**config.mk**
```make
export PLATFORM = ihp-sg13g2
export DESIGN_NAME = clkdiv_monitor
export DESIGN_NICKNAME = d
export VERILOG_FILES = /design/src/rtl/clkdiv_mon_pkg.sv /design/src/rtl/clkdiv_tap_checker.sv /design/src/rtl/clkdiv_monitor.sv
export SDC_FILE = /design/constraint.sdc
export NUM_CORES = 1
export LEC_CHECK = 0
export BUFFER_PORTS_ARGS = -buffer_cell sg13g2_buf_2
export CORE_MARGIN = 22
export CORE_UTILIZATION = 54
export DETAILED_ROUTE_END_ITERATION = 10
export PLACE_DENSITY_LB_ADDON = 0.25
export SLEW_MARGIN = 20
export SYNTH_ARGS = -nofsm -noshare
export SYNTH_HDL_FRONTEND = slang
export SYNTH_SLANG_ARGS = --single-unit
```
**constraint.sdc**
```tcl
create_clock -name clk -period 1.18 [get_ports clk]
set_input_delay 0.118 -clock clk [delete_from_list [all_inputs] [get_ports clk]]
set_output_delay 0.118 -clock clk [all_outputs]
set_load 0.01 [all_outputs]
```
**src/rtl/clkdiv_mon_pkg.sv**
```systemverilog
// Shared types and constants for the clock-divider tap monitor.
package clkdiv_mon_pkg;

   localparam int CNT_W_DEF = 8;

   typedef enum logic [1:0] {
      INIT   = 2'd0,
      SYNC   = 2'd1,
      LOCKED = 2'd2
   } tap_state_t;

   // Nominal half-period of tap idx, in clk cycles.
   function automatic int exp_half(input int idx);
      return 1 << idx;
   endfunction

   // Run length (no edge seen) at which a tap is declared stalled.
   function automatic int timeout_half(input int idx);
      return 2 * exp_half(idx) + 1;
   endfunction

endpackage

```
**src/rtl/clkdiv_tap_checker.sv**
```systemverilog
// One tap's half-period checker: run counter, lock FSM, sticky error and
// last measured half-period.
//
//   state  | meaning
//   -------+----------------------------------------------------------
//   INIT   | no reference edge yet; the next edge starts a measurement
//   SYNC   | measuring, fewer than LOCK_EDGES consecutive good halves
//   LOCKED | LOCK_EDGES consecutive good halves seen, still measuring
module clkdiv_tap_checker
   import clkdiv_mon_pkg::*;
#(
   parameter int TAP_IDX    = 0,
   parameter int LOCK_EDGES = 4,
   parameter int CNT_W      = CNT_W_DEF
) (
   input  logic             clk,
   input  logic             rst,
   input  logic             tap,
   input  logic             tap_q,
   input  logic             clear,
   output logic             locked,
   output logic             err,
   output logic [CNT_W-1:0] last_half
);

   localparam int GOOD_W = (LOCK_EDGES < 1) ? 1 : $clog2(LOCK_EDGES + 1);

   localparam logic [CNT_W-1:0]  EXP_RUN  = CNT_W'(exp_half(TAP_IDX));
   localparam logic [CNT_W-1:0]  TO_RUN   = CNT_W'(timeout_half(TAP_IDX));
   localparam logic [CNT_W-1:0]  RUN_MAX  = '1;
   localparam logic [GOOD_W-1:0] GOOD_MAX = '1;
   localparam logic [GOOD_W-1:0] LOCK_CNT = GOOD_W'(LOCK_EDGES);

   tap_state_t        state;
   logic [CNT_W-1:0]  run_cnt;
   logic [GOOD_W-1:0] good_cnt;
   logic [GOOD_W-1:0] good_inc;
   logic              tap_edge;
   logic              run_eq_exp;
   logic              run_timeout;
   logic              err_set;

   // Edge detect, compare results and the error-set condition for this cycle.
   always_comb begin
      tap_edge    = tap ^ tap_q;
      run_eq_exp  = (run_cnt == EXP_RUN);
      run_timeout = (run_cnt == TO_RUN);
      good_inc    = (good_cnt == GOOD_MAX) ? good_cnt : good_cnt + 1'b1;
      err_set     = 1'b0;
      if (state != INIT) begin
         err_set = tap_edge ? !run_eq_exp : run_timeout;
      end
   end

   // Cycles since the last edge: restarts at 1 after an edge, saturates.
   always_ff @(posedge clk) begin
      if (rst) begin
         run_cnt <= '0;
      end else if (tap_edge) begin
         run_cnt <= CNT_W'(1);
      end else if (run_cnt != RUN_MAX) begin
         run_cnt <= run_cnt + 1'b1;
      end
   end

   // Lock FSM with registered locked/last_half and the sticky error bit.
   always_ff @(posedge clk) begin
      if (rst) begin
         state     <= INIT;
         good_cnt  <= '0;
         locked    <= 1'b0;
         err       <= 1'b0;
         last_half <= '0;
      end else begin
         // a new error wins over a simultaneous clear
         err <= err_set | (err & ~clear);
         case (state)
            INIT: begin
               // first half-period after INIT is partial, so it is not judged
               if (tap_edge) begin
                  state    <= SYNC;
                  good_cnt <= '0;
               end
            end
            SYNC, LOCKED: begin
               if (tap_edge) begin
                  last_half <= run_cnt;
                  if (run_eq_exp) begin
                     good_cnt <= good_inc;
                     if (state == SYNC && good_inc >= LOCK_CNT) begin
                        state  <= LOCKED;
                        locked <= 1'b1;
                     end
                  end else begin
                     good_cnt <= '0;
                     state    <= SYNC;
                     locked   <= 1'b0;
                  end
               end else if (run_timeout) begin
                  // stalled tap: drop back to INIT so the timeout fires once
                  good_cnt <= '0;
                  state    <= INIT;
                  locked   <= 1'b0;
               end
            end
            default: begin
               good_cnt <= '0;
               state    <= INIT;
               locked   <= 1'b0;
            end
         endcase
      end
   end

endmodule

```
**src/rtl/clkdiv_monitor.sv**
```systemverilog
// Clock-divider tap bus monitor: samples the divider taps as data in the clk
// domain and checks every half-period of every tap against its nominal ratio.
module clkdiv_monitor
   import clkdiv_mon_pkg::*;
#(
   parameter int NTAPS      = 4,
   parameter int LOCK_EDGES = 4,
   parameter int CNT_W      = CNT_W_DEF
) (
   input  logic                   clk,
   input  logic                   rst,
   input  logic [NTAPS-1:0]       taps,
   input  logic                   clear,
   output logic [NTAPS-1:0]       locked,
   output logic [NTAPS-1:0]       err,
   output logic                   err_any,
   output logic [NTAPS*CNT_W-1:0] last_half
);

   logic [NTAPS-1:0] taps_q;

   // Single register stage on the tap bus; edges are taps != taps_q.
   always_ff @(posedge clk) begin
      if (rst) begin
         taps_q <= '0;
      end else begin
         taps_q <= taps;
      end
   end

   // Summary error flag straight off the registered sticky bits.
   always_comb begin
      err_any = |err;
   end

   for (genvar gi = 0; gi < NTAPS; gi++) begin : g_tap
      clkdiv_tap_checker #(
         .TAP_IDX    (gi),
         .LOCK_EDGES (LOCK_EDGES),
         .CNT_W      (CNT_W)
      ) u_chk (
         .clk       (clk),
         .rst       (rst),
         .tap       (taps[gi]),
         .tap_q     (taps_q[gi]),
         .clear     (clear),
         .locked    (locked[gi]),
         .err       (err[gi]),
         .last_half (last_half[gi*CNT_W +: CNT_W])
      );
   end

endmodule

```
==> flow_metrics.tcl, run 1 <==
set metrics [dict create \
    cts.sinks 96 \
    die_x_microns 176 \
    syn2layout_area_growth_pct 17.7 \
    grt_pass1_vias 4367 \
    ir_drop_v 0.00924 \
    numCtsBuffers 17 \
    fin_setup_tns_ns 0 \
    yosysWarnings 1 \
    io_pins 48 \
    relSlewSlack 0.896 \
    finalWirelength_microns 16200 \
    synth_cell_types 35 \
    antenna_found_initial 0 \
    period_needed_ns 1.16 \
    syn-instance-count 595 \
    power_w 0.00683 \
    diodes 0 \
    num_rows 34 \
    synth_area_leader_cell "dfrbpq_1" \
    grt_pass1_wl_microns 26000 \
    grt-ovfl-total 0 \
    critical_path_depth 4 \
    synthFlopType "dfrbpq_1" \
    cts-htree-levels 4 \
    cp_cell_sequence "nor4_2 -> nand4_1 -> a221oi_1 -> and4_1" \
    route.detailed.drc 0 \
    hp-class "in -> reg" \
    fmax_ghz 0.864 \
    placed_area_sq_um 10400 \
    syn_area_sq_um 9380 \
    antenna_left 0 \
    drv_cap 0 \
    grt_max_degree 17 \
    cts_tree "done" \
    period_share 0.981 \
    skew_ns 0.00395 \
    violations "fanout limit" \
    path_buf_inv 0 \
    cp_max_fo 4 \
    power_density_nw_per_um2 619 \
    cpLargestDelayFamily "simple AND/OR/NAND/NOR gates" \
    core_sq_um 16900 \
    rsz0062_at_grt "true" \
    clock_path_buffers 2 \
    io_buffer_count 47 \
    well_tap_count 0 \
    grt_usage 0.0714 \
    globalplace.congestion 0.545 \
    drive_above_1_share 0.119 \
    fin_util 0.653 \
    clkLatencyLatePin_ns 0.33 \
    drtPass1Iterations 4 \
    fp.dieH_microns 176 \
    design_area_sq_um 11000 \
    via_per_inst 5.67 \
    start_kind "flop" \
    layout.nets 792 \
    drtIter0Drc 270 \
    n_fill_cell 857 \
    slew_viol_final 0 \
    root_buffer "buf_4" \
    ys_ff_latch 96 \
    tightest_slew_ns 0.261 \
    wl_per_cell_microns 20.6 \
    leakagePower_nw 419 \
    cp_slowest_cell "a221oi_1" \
    criticalPathCategory "reg -> reg" \
    hold_viol_final 0 \
    r2r_setup_slack_ns 0.02 \
    die_area_sq_um 30900 \
    vias 4441 \
    avgSynthCellArea_sq_um 15.8 \
    hpwl_microns 12600 \
    synth_top_cell_area_share 0.501 \
    arrival_ns 1.37 \
    drv_fanout 1 \
    synthTopCellsByArea "dfrbpq_1 50%, a21oi_1 7.5%, nand2_1 6.3%" \
    critical_path_required_ns 1.39 \
    holdPathStages 3 \
    outcome "complete, but fails checks" \
    clk_pin_slew_ns 0.04 \
    hold_ws_ns 0.0508 \
    initial_core_util 0.555 \
    finalSetupViolCount 0 \
    worst_setup_path_end_kind "flop" \
    ys_seq_area_frac 0.501 \
    critPathMaxStageDelay_ns 0.29 \
    r2r_cells 4 \
]
## stage by stage
stage	worst slack (ns)	cells
3_3_place_gp	0.0747	749
3_5_place_dp	0.0489	749
5_1_grt	-0.0737	783
2_1_floorplan	0.0358	690
4_1_cts	0.0257	771
6_report	0.0229	783
## cell usage after synthesis, types with 11 or more instances
| cell type | instances |
|---|---|
| dfrbpq_1 | 96 |
| nand2_1 | 82 |
| a21oi_1 | 78 |
| nor2_1 | 52 |
| o21ai_1 | 32 |
| inv_1 | 28 |
| buf_1 | 27 |
| nor3_1 | 23 |
| nand2b_1 | 19 |
| nor2b_1 | 14 |
| buf_2 | 13 |
| nand3_1 | 13 |
| a21o_1 | 12 |
| nand4_1 | 11 |
## cell usage in the layout, fill, tap and decap left out, types with 3 or more instances in the layout
| cell | instances |
|---|---|
| and4_1 | 7 |
| nand2_1 | 82 |
| inv_1 | 28 |
| and2_1 | 9 |
| or2_1 | 7 |
| dlygate4sd3_1 | 5 |
| buf_1 | 66 |
| nand4_1 | 11 |
| nor2_2 | 3 |
| nand3_1 | 13 |
| a221oi_1 | 8 |
| dfrbpq_1 | 89 |
| nand3b_1 | 3 |
| dfrbpq_2 | 7 |
| nor2b_1 | 13 |
| nand2b_1 | 19 |
| nor3_1 | 21 |
| a21o_1 | 12 |
| a22oi_1 | 5 |
| buf_8 | 16 |
| and4_2 | 3 |
| a21oi_1 | 77 |
| xnor2_1 | 10 |
| xor2_1 | 10 |
| nor3_2 | 3 |
| buf_2 | 53 |
| o21ai_1 | 32 |
| or4_1 | 4 |
| nor2_1 | 49 |
| or3_1 | 3 |
| nor4_2 | 3 |
| tiehi | 96 |
| and3_1 | 8 |
## state kept, by name (all words and copies together), names as in the netlist
signal	count
taps_q	4
g_tap.u_chk.state	8
g_tap.u_chk.run_cnt	32
g_tap.u_chk.last_half	32
g_tap.u_chk.locked	4
g_tap.u_chk.err	4
g_tap.u_chk.good_cnt	12
## repair_timing
| action | CTS | global route |
|---|---|---|
| gates resized for setup | 0 | 19 |
| setup endpoints to repair | 0 | 28 |
| endpoints found under the hold margin | 5 | 0 |
| hold buffers | 5 | 0 |
| setup buffers | 0 | 12 |
## logic make-up after synthesis
group,after synthesis,share of synthesized area
flops,96,0.501
mux,1,0.00193
simple gates,265,0.251
compound gates,136,0.142
xor+xnor,20,0.0309
other cells,1,0.000773
buf+inv,76,0.0715
## tightest hold or removal path: cells and delay by family
family	cells	cell delay (ns)
compound gates	1	0.05
buf+inv	1	0.09
simple gates	1	0.08
## path summary, 6_finish.rpt
check                               from                          end
max            g_tap[3].u_chk.run_cnt[2]   g_tap[3].u_chk.good_cnt[0]
min                                clear           g_tap[0].u_chk.err
max reg2reg    g_tap[3].u_chk.run_cnt[2]   g_tap[3].u_chk.good_cnt[0]
min reg2reg  g_tap[1].u_chk.last_half[6]  g_tap[1].u_chk.last_half[6]
## report_power, final
part	total, W	switching (W)	internal (W)
Combinational	0.000499	0.000312	0.000187
Sequential	0.00454	0.0000484	0.00449
Clock	0.00180	0.000775	0.00102
Total	0.00683	0.00113	0.00570
## metal layers
metal	GRT usage	routed length, microns
Metal4	0.00103	337
Metal3	0.104	6670
Metal2	0.191	9150
Metal5	0	11
## area by class of cell
cell class / count / area [sq um] / area share
tie: 96 / 697 / 0.0631
sequential: 96 / 4720 / 0.427
inverter: 28 / 152 / 0.0138
clock buffer: 17 / 392 / 0.0355
multi-input combinational: 422 / 4040 / 0.366
timing repair buffer: 124 / 1040 / 0.0943
Note: power is estimated with default switching activity, not from simulation.
==> run 2: changes to the inputs <==
CORE_MARGIN = 20   (was 22)
==> flow_metrics.tcl, run 2 (synthesis gave the netlist of run 1 again) <==
set metrics [dict create \
    tightest_slew_ns 0.284 \
    grt_usage 0.0750 \
    wl_per_cell_microns 20.2 \
    ir_drop_v 0.0248 \
    worst_setup_path_end_kind "flop" \
    regArea_sq_um 4710 \
    layout.nets 797 \
    route.detailed.drc 0 \
    cp_slowest_cell "or4_1" \
    leakagePower_nw 421 \
    finalNonFillerCells 788 \
    power_density_nw_per_um2 616 \
    globalplace.congestion 0.513 \
    power_w 0.00681 \
    period_share 0.973 \
    cts.sinks 96 \
    layout_common_cells "96 x tiehi, 93 x dfrbpq_1, 82 x nand2_1, 77 x a21oi_1, 72 x buf_1" \
    outcome "complete, but fails checks" \
    critPathMaxStageDelay_ns 0.24 \
    hold_ws_ns 0.0409 \
    fp.dieH_microns 172 \
    criticalPathCategory "reg -> reg" \
    switching_power_w 0.00112 \
    n_fill_cell 833 \
    reg_top3 "g_tap.u_chk.last_half x32, g_tap.u_chk.run_cnt x32, g_tap.u_chk.good_cnt x12" \
    design_area_sq_um 11100 \
    fin_ws_ns 0.0320 \
    num_rows 34 \
    antenna_found_initial 0 \
    finalWirelength_microns 15900 \
    drive_above_1_share 0.113 \
    arrival_ns 1.36 \
    finalSetupViolCount 0 \
    well_tap_count 0 \
    placed_area_sq_um 10400 \
    cpLargestDelayFamily "simple AND/OR/NAND/NOR gates" \
    cp_max_fo 6 \
    numCtsBuffers 17 \
    period_needed_ns 1.15 \
    grt_util_metal4 0 \
    layout_commonest_cell "tiehi" \
    antenna_left 0 \
    use_metal3 0.107 \
    p_sw_frac 0.164 \
    rsz0062_at_grt "true" \
    place_ws_ns 0.00838 \
    initial_core_util 0.555 \
    relSlewSlack 0.887 \
    hp-class "in -> reg" \
    drv_cap 0 \
    via_per_inst 5.70 \
    clk_pin_slew_ns 0.04 \
    clock_path_buffers 2 \
    syn2layout_area_growth_pct 17.8 \
    hold_viol_final 0 \
    vias 4493 \
    grt_util_metal2 0.204 \
    drtIter0Drc 256 \
    skew_ns 0.00414 \
    drtPass1Iterations 4 \
    cp_cell_sequence "or4_1 -> or4_1 -> a22oi_1 -> or3_1 -> and4_1" \
    slew_viol_final 0 \
    cpMostUsedCell "or4_1" \
    path_buf_inv 0 \
    cts-htree-levels 4 \
    hpwl_microns 12200 \
    critical_path_required_ns 1.40 \
    placed_cells 752 \
    clkLatencyLatePin_ns 0.34 \
    io_buffer_count 47 \
    violations "fanout limit" \
    fmax_ghz 0.871 \
    core_sq_um 16900 \
    grt_pass1_vias 4420 \
    diodes 0 \
    p_int_w 0.00569 \
    grt-ovfl-total 0 \
    p_clk_frac 0.262 \
    multi_input_area_sq_um 4040 \
    p_seq_frac 0.665 \
    root_buffer "buf_4" \
    io_pins 48 \
    top_usage_layer "Metal2" \
    die_x_microns 172 \
    grt_max_degree 17 \
    drv_fanout 1 \
    cts_tree "done" \
    start_kind "flop" \
    combPwrFrac 0.073 \
    die_area_sq_um 29500 \
    grt_pass1_wl_microns 26000 \
]
-- run 2: tightest hold or removal path: stages --
cell and delay [ns]:
buf_2 0.09, nand2b_1 0.08, a21oi_1 0.05
-- run 2: path summary, 6_finish.rpt --
check                                               start                    endpoint  slack, ns  cells after the start
worst min-delay path                                clear          g_tap[0].u_chk.err       0.04                      3
worst max-delay path            g_tap[3].u_chk.run_cnt[1]  g_tap[3].u_chk.good_cnt[0]       0.03                      5
worst min register to register      g_tap[3].u_chk.locked       g_tap[3].u_chk.locked       0.30                      2
worst max register to register  g_tap[3].u_chk.run_cnt[1]  g_tap[3].u_chk.good_cnt[0]       0.03                      5
-- run 2: routing by layer --
layer   vias up  wire [microns]
Metal1     2382               -
Metal5        -               0
Metal3      124            6390
Metal4        0             485
Metal2     1987            9030
-- run 2: power by group through the flow --
stage | clock network [W] | logic (W) | registers (W)
final | 0.00178 | 0.000496 | 0.00453
after detailed placement | 0 | 0.000464 | 0.00458
after global routing | 0.00196 | 0.000555 | 0.00454
after global placement | 0 | 0.000454 | 0.00458
after CTS | 0.00183 | 0.000475 | 0.00453
after floorplan | 0 | 0.000368 | 0.00455
-- run 2: cell type report --
class	count	area share
tie cells	96	0.0630
inverters	28	0.0138
multi-input cells	422	0.365
flip-flops and latches	96	0.426
repair buffers	129	0.0967
clock buffers	17	0.0355
-- run 2: stage by stage --
step                 util  setup TNS [ns]
floorplan               -               0
global placement    0.618               0
detailed placement  0.618               0
CTS                 0.645               0
global route        0.654          -0.210
finish              0.654               0
-- run 2: timing repair --
item	4_1_cts	5_1_grt
pin swaps	1	18
setup endpoints to repair	2	24
cloned	0	0
setup buffers	0	15
endpoints found under the hold margin	4	0
resized for setup	0	15
hold buffers	4	0
==> run 3: changes to the inputs <==
CAP_MARGIN = 20   (was unset)
PLACE_DENSITY = 0.87   (was unset)
PLACE_DENSITY_LB_ADDON = unset   (was 0.25)
==> flow_metrics.tcl, run 3 (synthesis gave the netlist of run 1 again) <==
set metrics [dict create \
    initial_core_util 0.555 \
    outcome "complete, but fails checks" \
    grt_max_degree 17 \
    drtPass1Iterations 4 \
    fin_util 0.651 \
    drv_fanout 1 \
    tightest_slew_ns 0.268 \
    fin_setup_tns_ns 0 \
    finalSetupViolCount 0 \
    io_buffer_count 47 \
    die_x_microns 172 \
    layout_commonest_cell "tiehi" \
    fmax_ghz 0.892 \
    n_fill_cell 862 \
    well_tap_count 0 \
    globalplace.congestion 0.511 \
    vias 4452 \
    antenna_found_initial 0 \
    hpwl_microns 12800 \
    ir_drop_v 0.00717 \
    grt_pass1_vias 4415 \
    hp-class "in -> reg" \
    grt_pass1_wl_microns 26400 \
    fp.dieH_microns 172 \
    slew_viol_final 0 \
    critical_path_required_ns 1.40 \
    route.detailed.drc 0 \
    layout.nets 787 \
    clock_path_buffers 2 \
    start_kind "flop" \
    period_needed_ns 1.12 \
    drv_cap 0 \
    clk_pin_slew_ns 0.04 \
    reg_top3 "g_tap.u_chk.last_half x32, g_tap.u_chk.run_cnt x32, g_tap.u_chk.good_cnt x12" \
    hold_viol_final 0 \
    wl_metal3_microns 6420 \
    antenna_left 0 \
    placed_cells 743 \
    cts.sinks 96 \
    period_share 0.950 \
    num_rows 34 \
    relSlewSlack 0.893 \
    syn2layout_area_growth_pct 17.2 \
    drtIter0Drc 257 \
    grt_usage 0.0768 \
    violations "fanout limit" \
    routed-wl-metal4_microns 771 \
    diodes 0 \
    clkLatencyLatePin_ns 0.34 \
    wl_per_cell_microns 21.0 \
    drive_above_1_share 0.121 \
    root_buffer "buf_4" \
    arrival_ns 1.34 \
    finalWirelength_microns 16400 \
    leakagePower_nw 419 \
    criticalPathCategory "reg -> reg" \
    worst_setup_path_end_kind "flop" \
    cts_tree "done" \
    power_density_nw_per_um2 620 \
    route.layer.metal2.wl_microns 9140 \
    layout_common_cells "96 x tiehi, 87 x dfrbpq_1, 81 x nand2_1, 78 x a21oi_1, 61 x buf_1" \
    io_pins 48 \
    finalNonFillerCells 778 \
    core_sq_um 16900 \
    skew_ns 0.00392 \
    cp_max_fo 6 \
    cts-htree-levels 4 \
    grt-ovfl-total 0 \
    die_area_sq_um 29500 \
    numCtsBuffers 17 \
    via_per_inst 5.72 \
]
[run 3: final cells by class]
| class | instances | area, sq um | share of cell area |
|---|---|---|---|
| timing repair buffer | 119 | 998 | 0.0907 |
| tie | 96 | 697 | 0.0634 |
| sequential | 96 | 4720 | 0.429 |
| clock buffer | 17 | 392 | 0.0356 |
| multi-input combinational | 422 | 4040 | 0.367 |
| inverter | 28 | 152 | 0.0139 |
[run 3: worst max-delay path, cell delays in order, from the launching register on]
cell and delay (ns):
dfrbpq_2 0.21, or4_1 0.24, or4_1 0.21, a22oi_1 0.10, or3_1 0.12, and4_1 0.13
[run 3: report_power, final]
group,internal (W),switching (W)
combinational,0.000189,0.000308
sequential,0.00449,0.0000510
clock,0.00102,0.000761
total,0.00570,0.00112
[run 3: per-stage QoR]
stage / setup slack, ns / power [W] / hold WS (ns) / area (sq um)
4_1_cts: 0.00431 / 0.00684 / 0.00401 / 10800
3_3_place_gp: 0.0846 / 0.00502 / 0.283 / 10400
2_1_floorplan: 0.0358 / 0.00492 / 0.208 / 10100
5_1_grt: -0.0162 / 0.00705 / 0.00399 / 11000
3_5_place_dp: 0.0200 / 0.00504 / 0.288 / 10400
6_report: 0.0587 / 0.00682 / 0.0111 / 11000
[run 3: metal layers]
layer   share of wire  vias up  track usage
Metal3           0.39      142        0.107
Metal2           0.56     1945        0.212
Metal1              -     2363            -
Metal5         0.0012        -            0
Metal4          0.047        2      0.00125
[run 3: worst paths after layout]
check	slack [ns]	depth (start not counted)	startpoint	to
min	0.01	3	clear	g_tap[2].u_chk.err
min reg2reg	0.30	2	g_tap[3].u_chk.locked	g_tap[3].u_chk.locked
max	0.06	5	g_tap[3].u_chk.run_cnt[1]	g_tap[3].u_chk.good_cnt[0]
max reg2reg	0.06	5	g_tap[3].u_chk.run_cnt[1]	g_tap[3].u_chk.good_cnt[0]
[run 3: what timing repair did]
item	CTS	global route
endpoints found under the setup margin	1	43
setup buffers	0	14
hold buffers	4	0
pin swaps	0	18
hold endpoints to repair	4	0
resized for setup	1	16
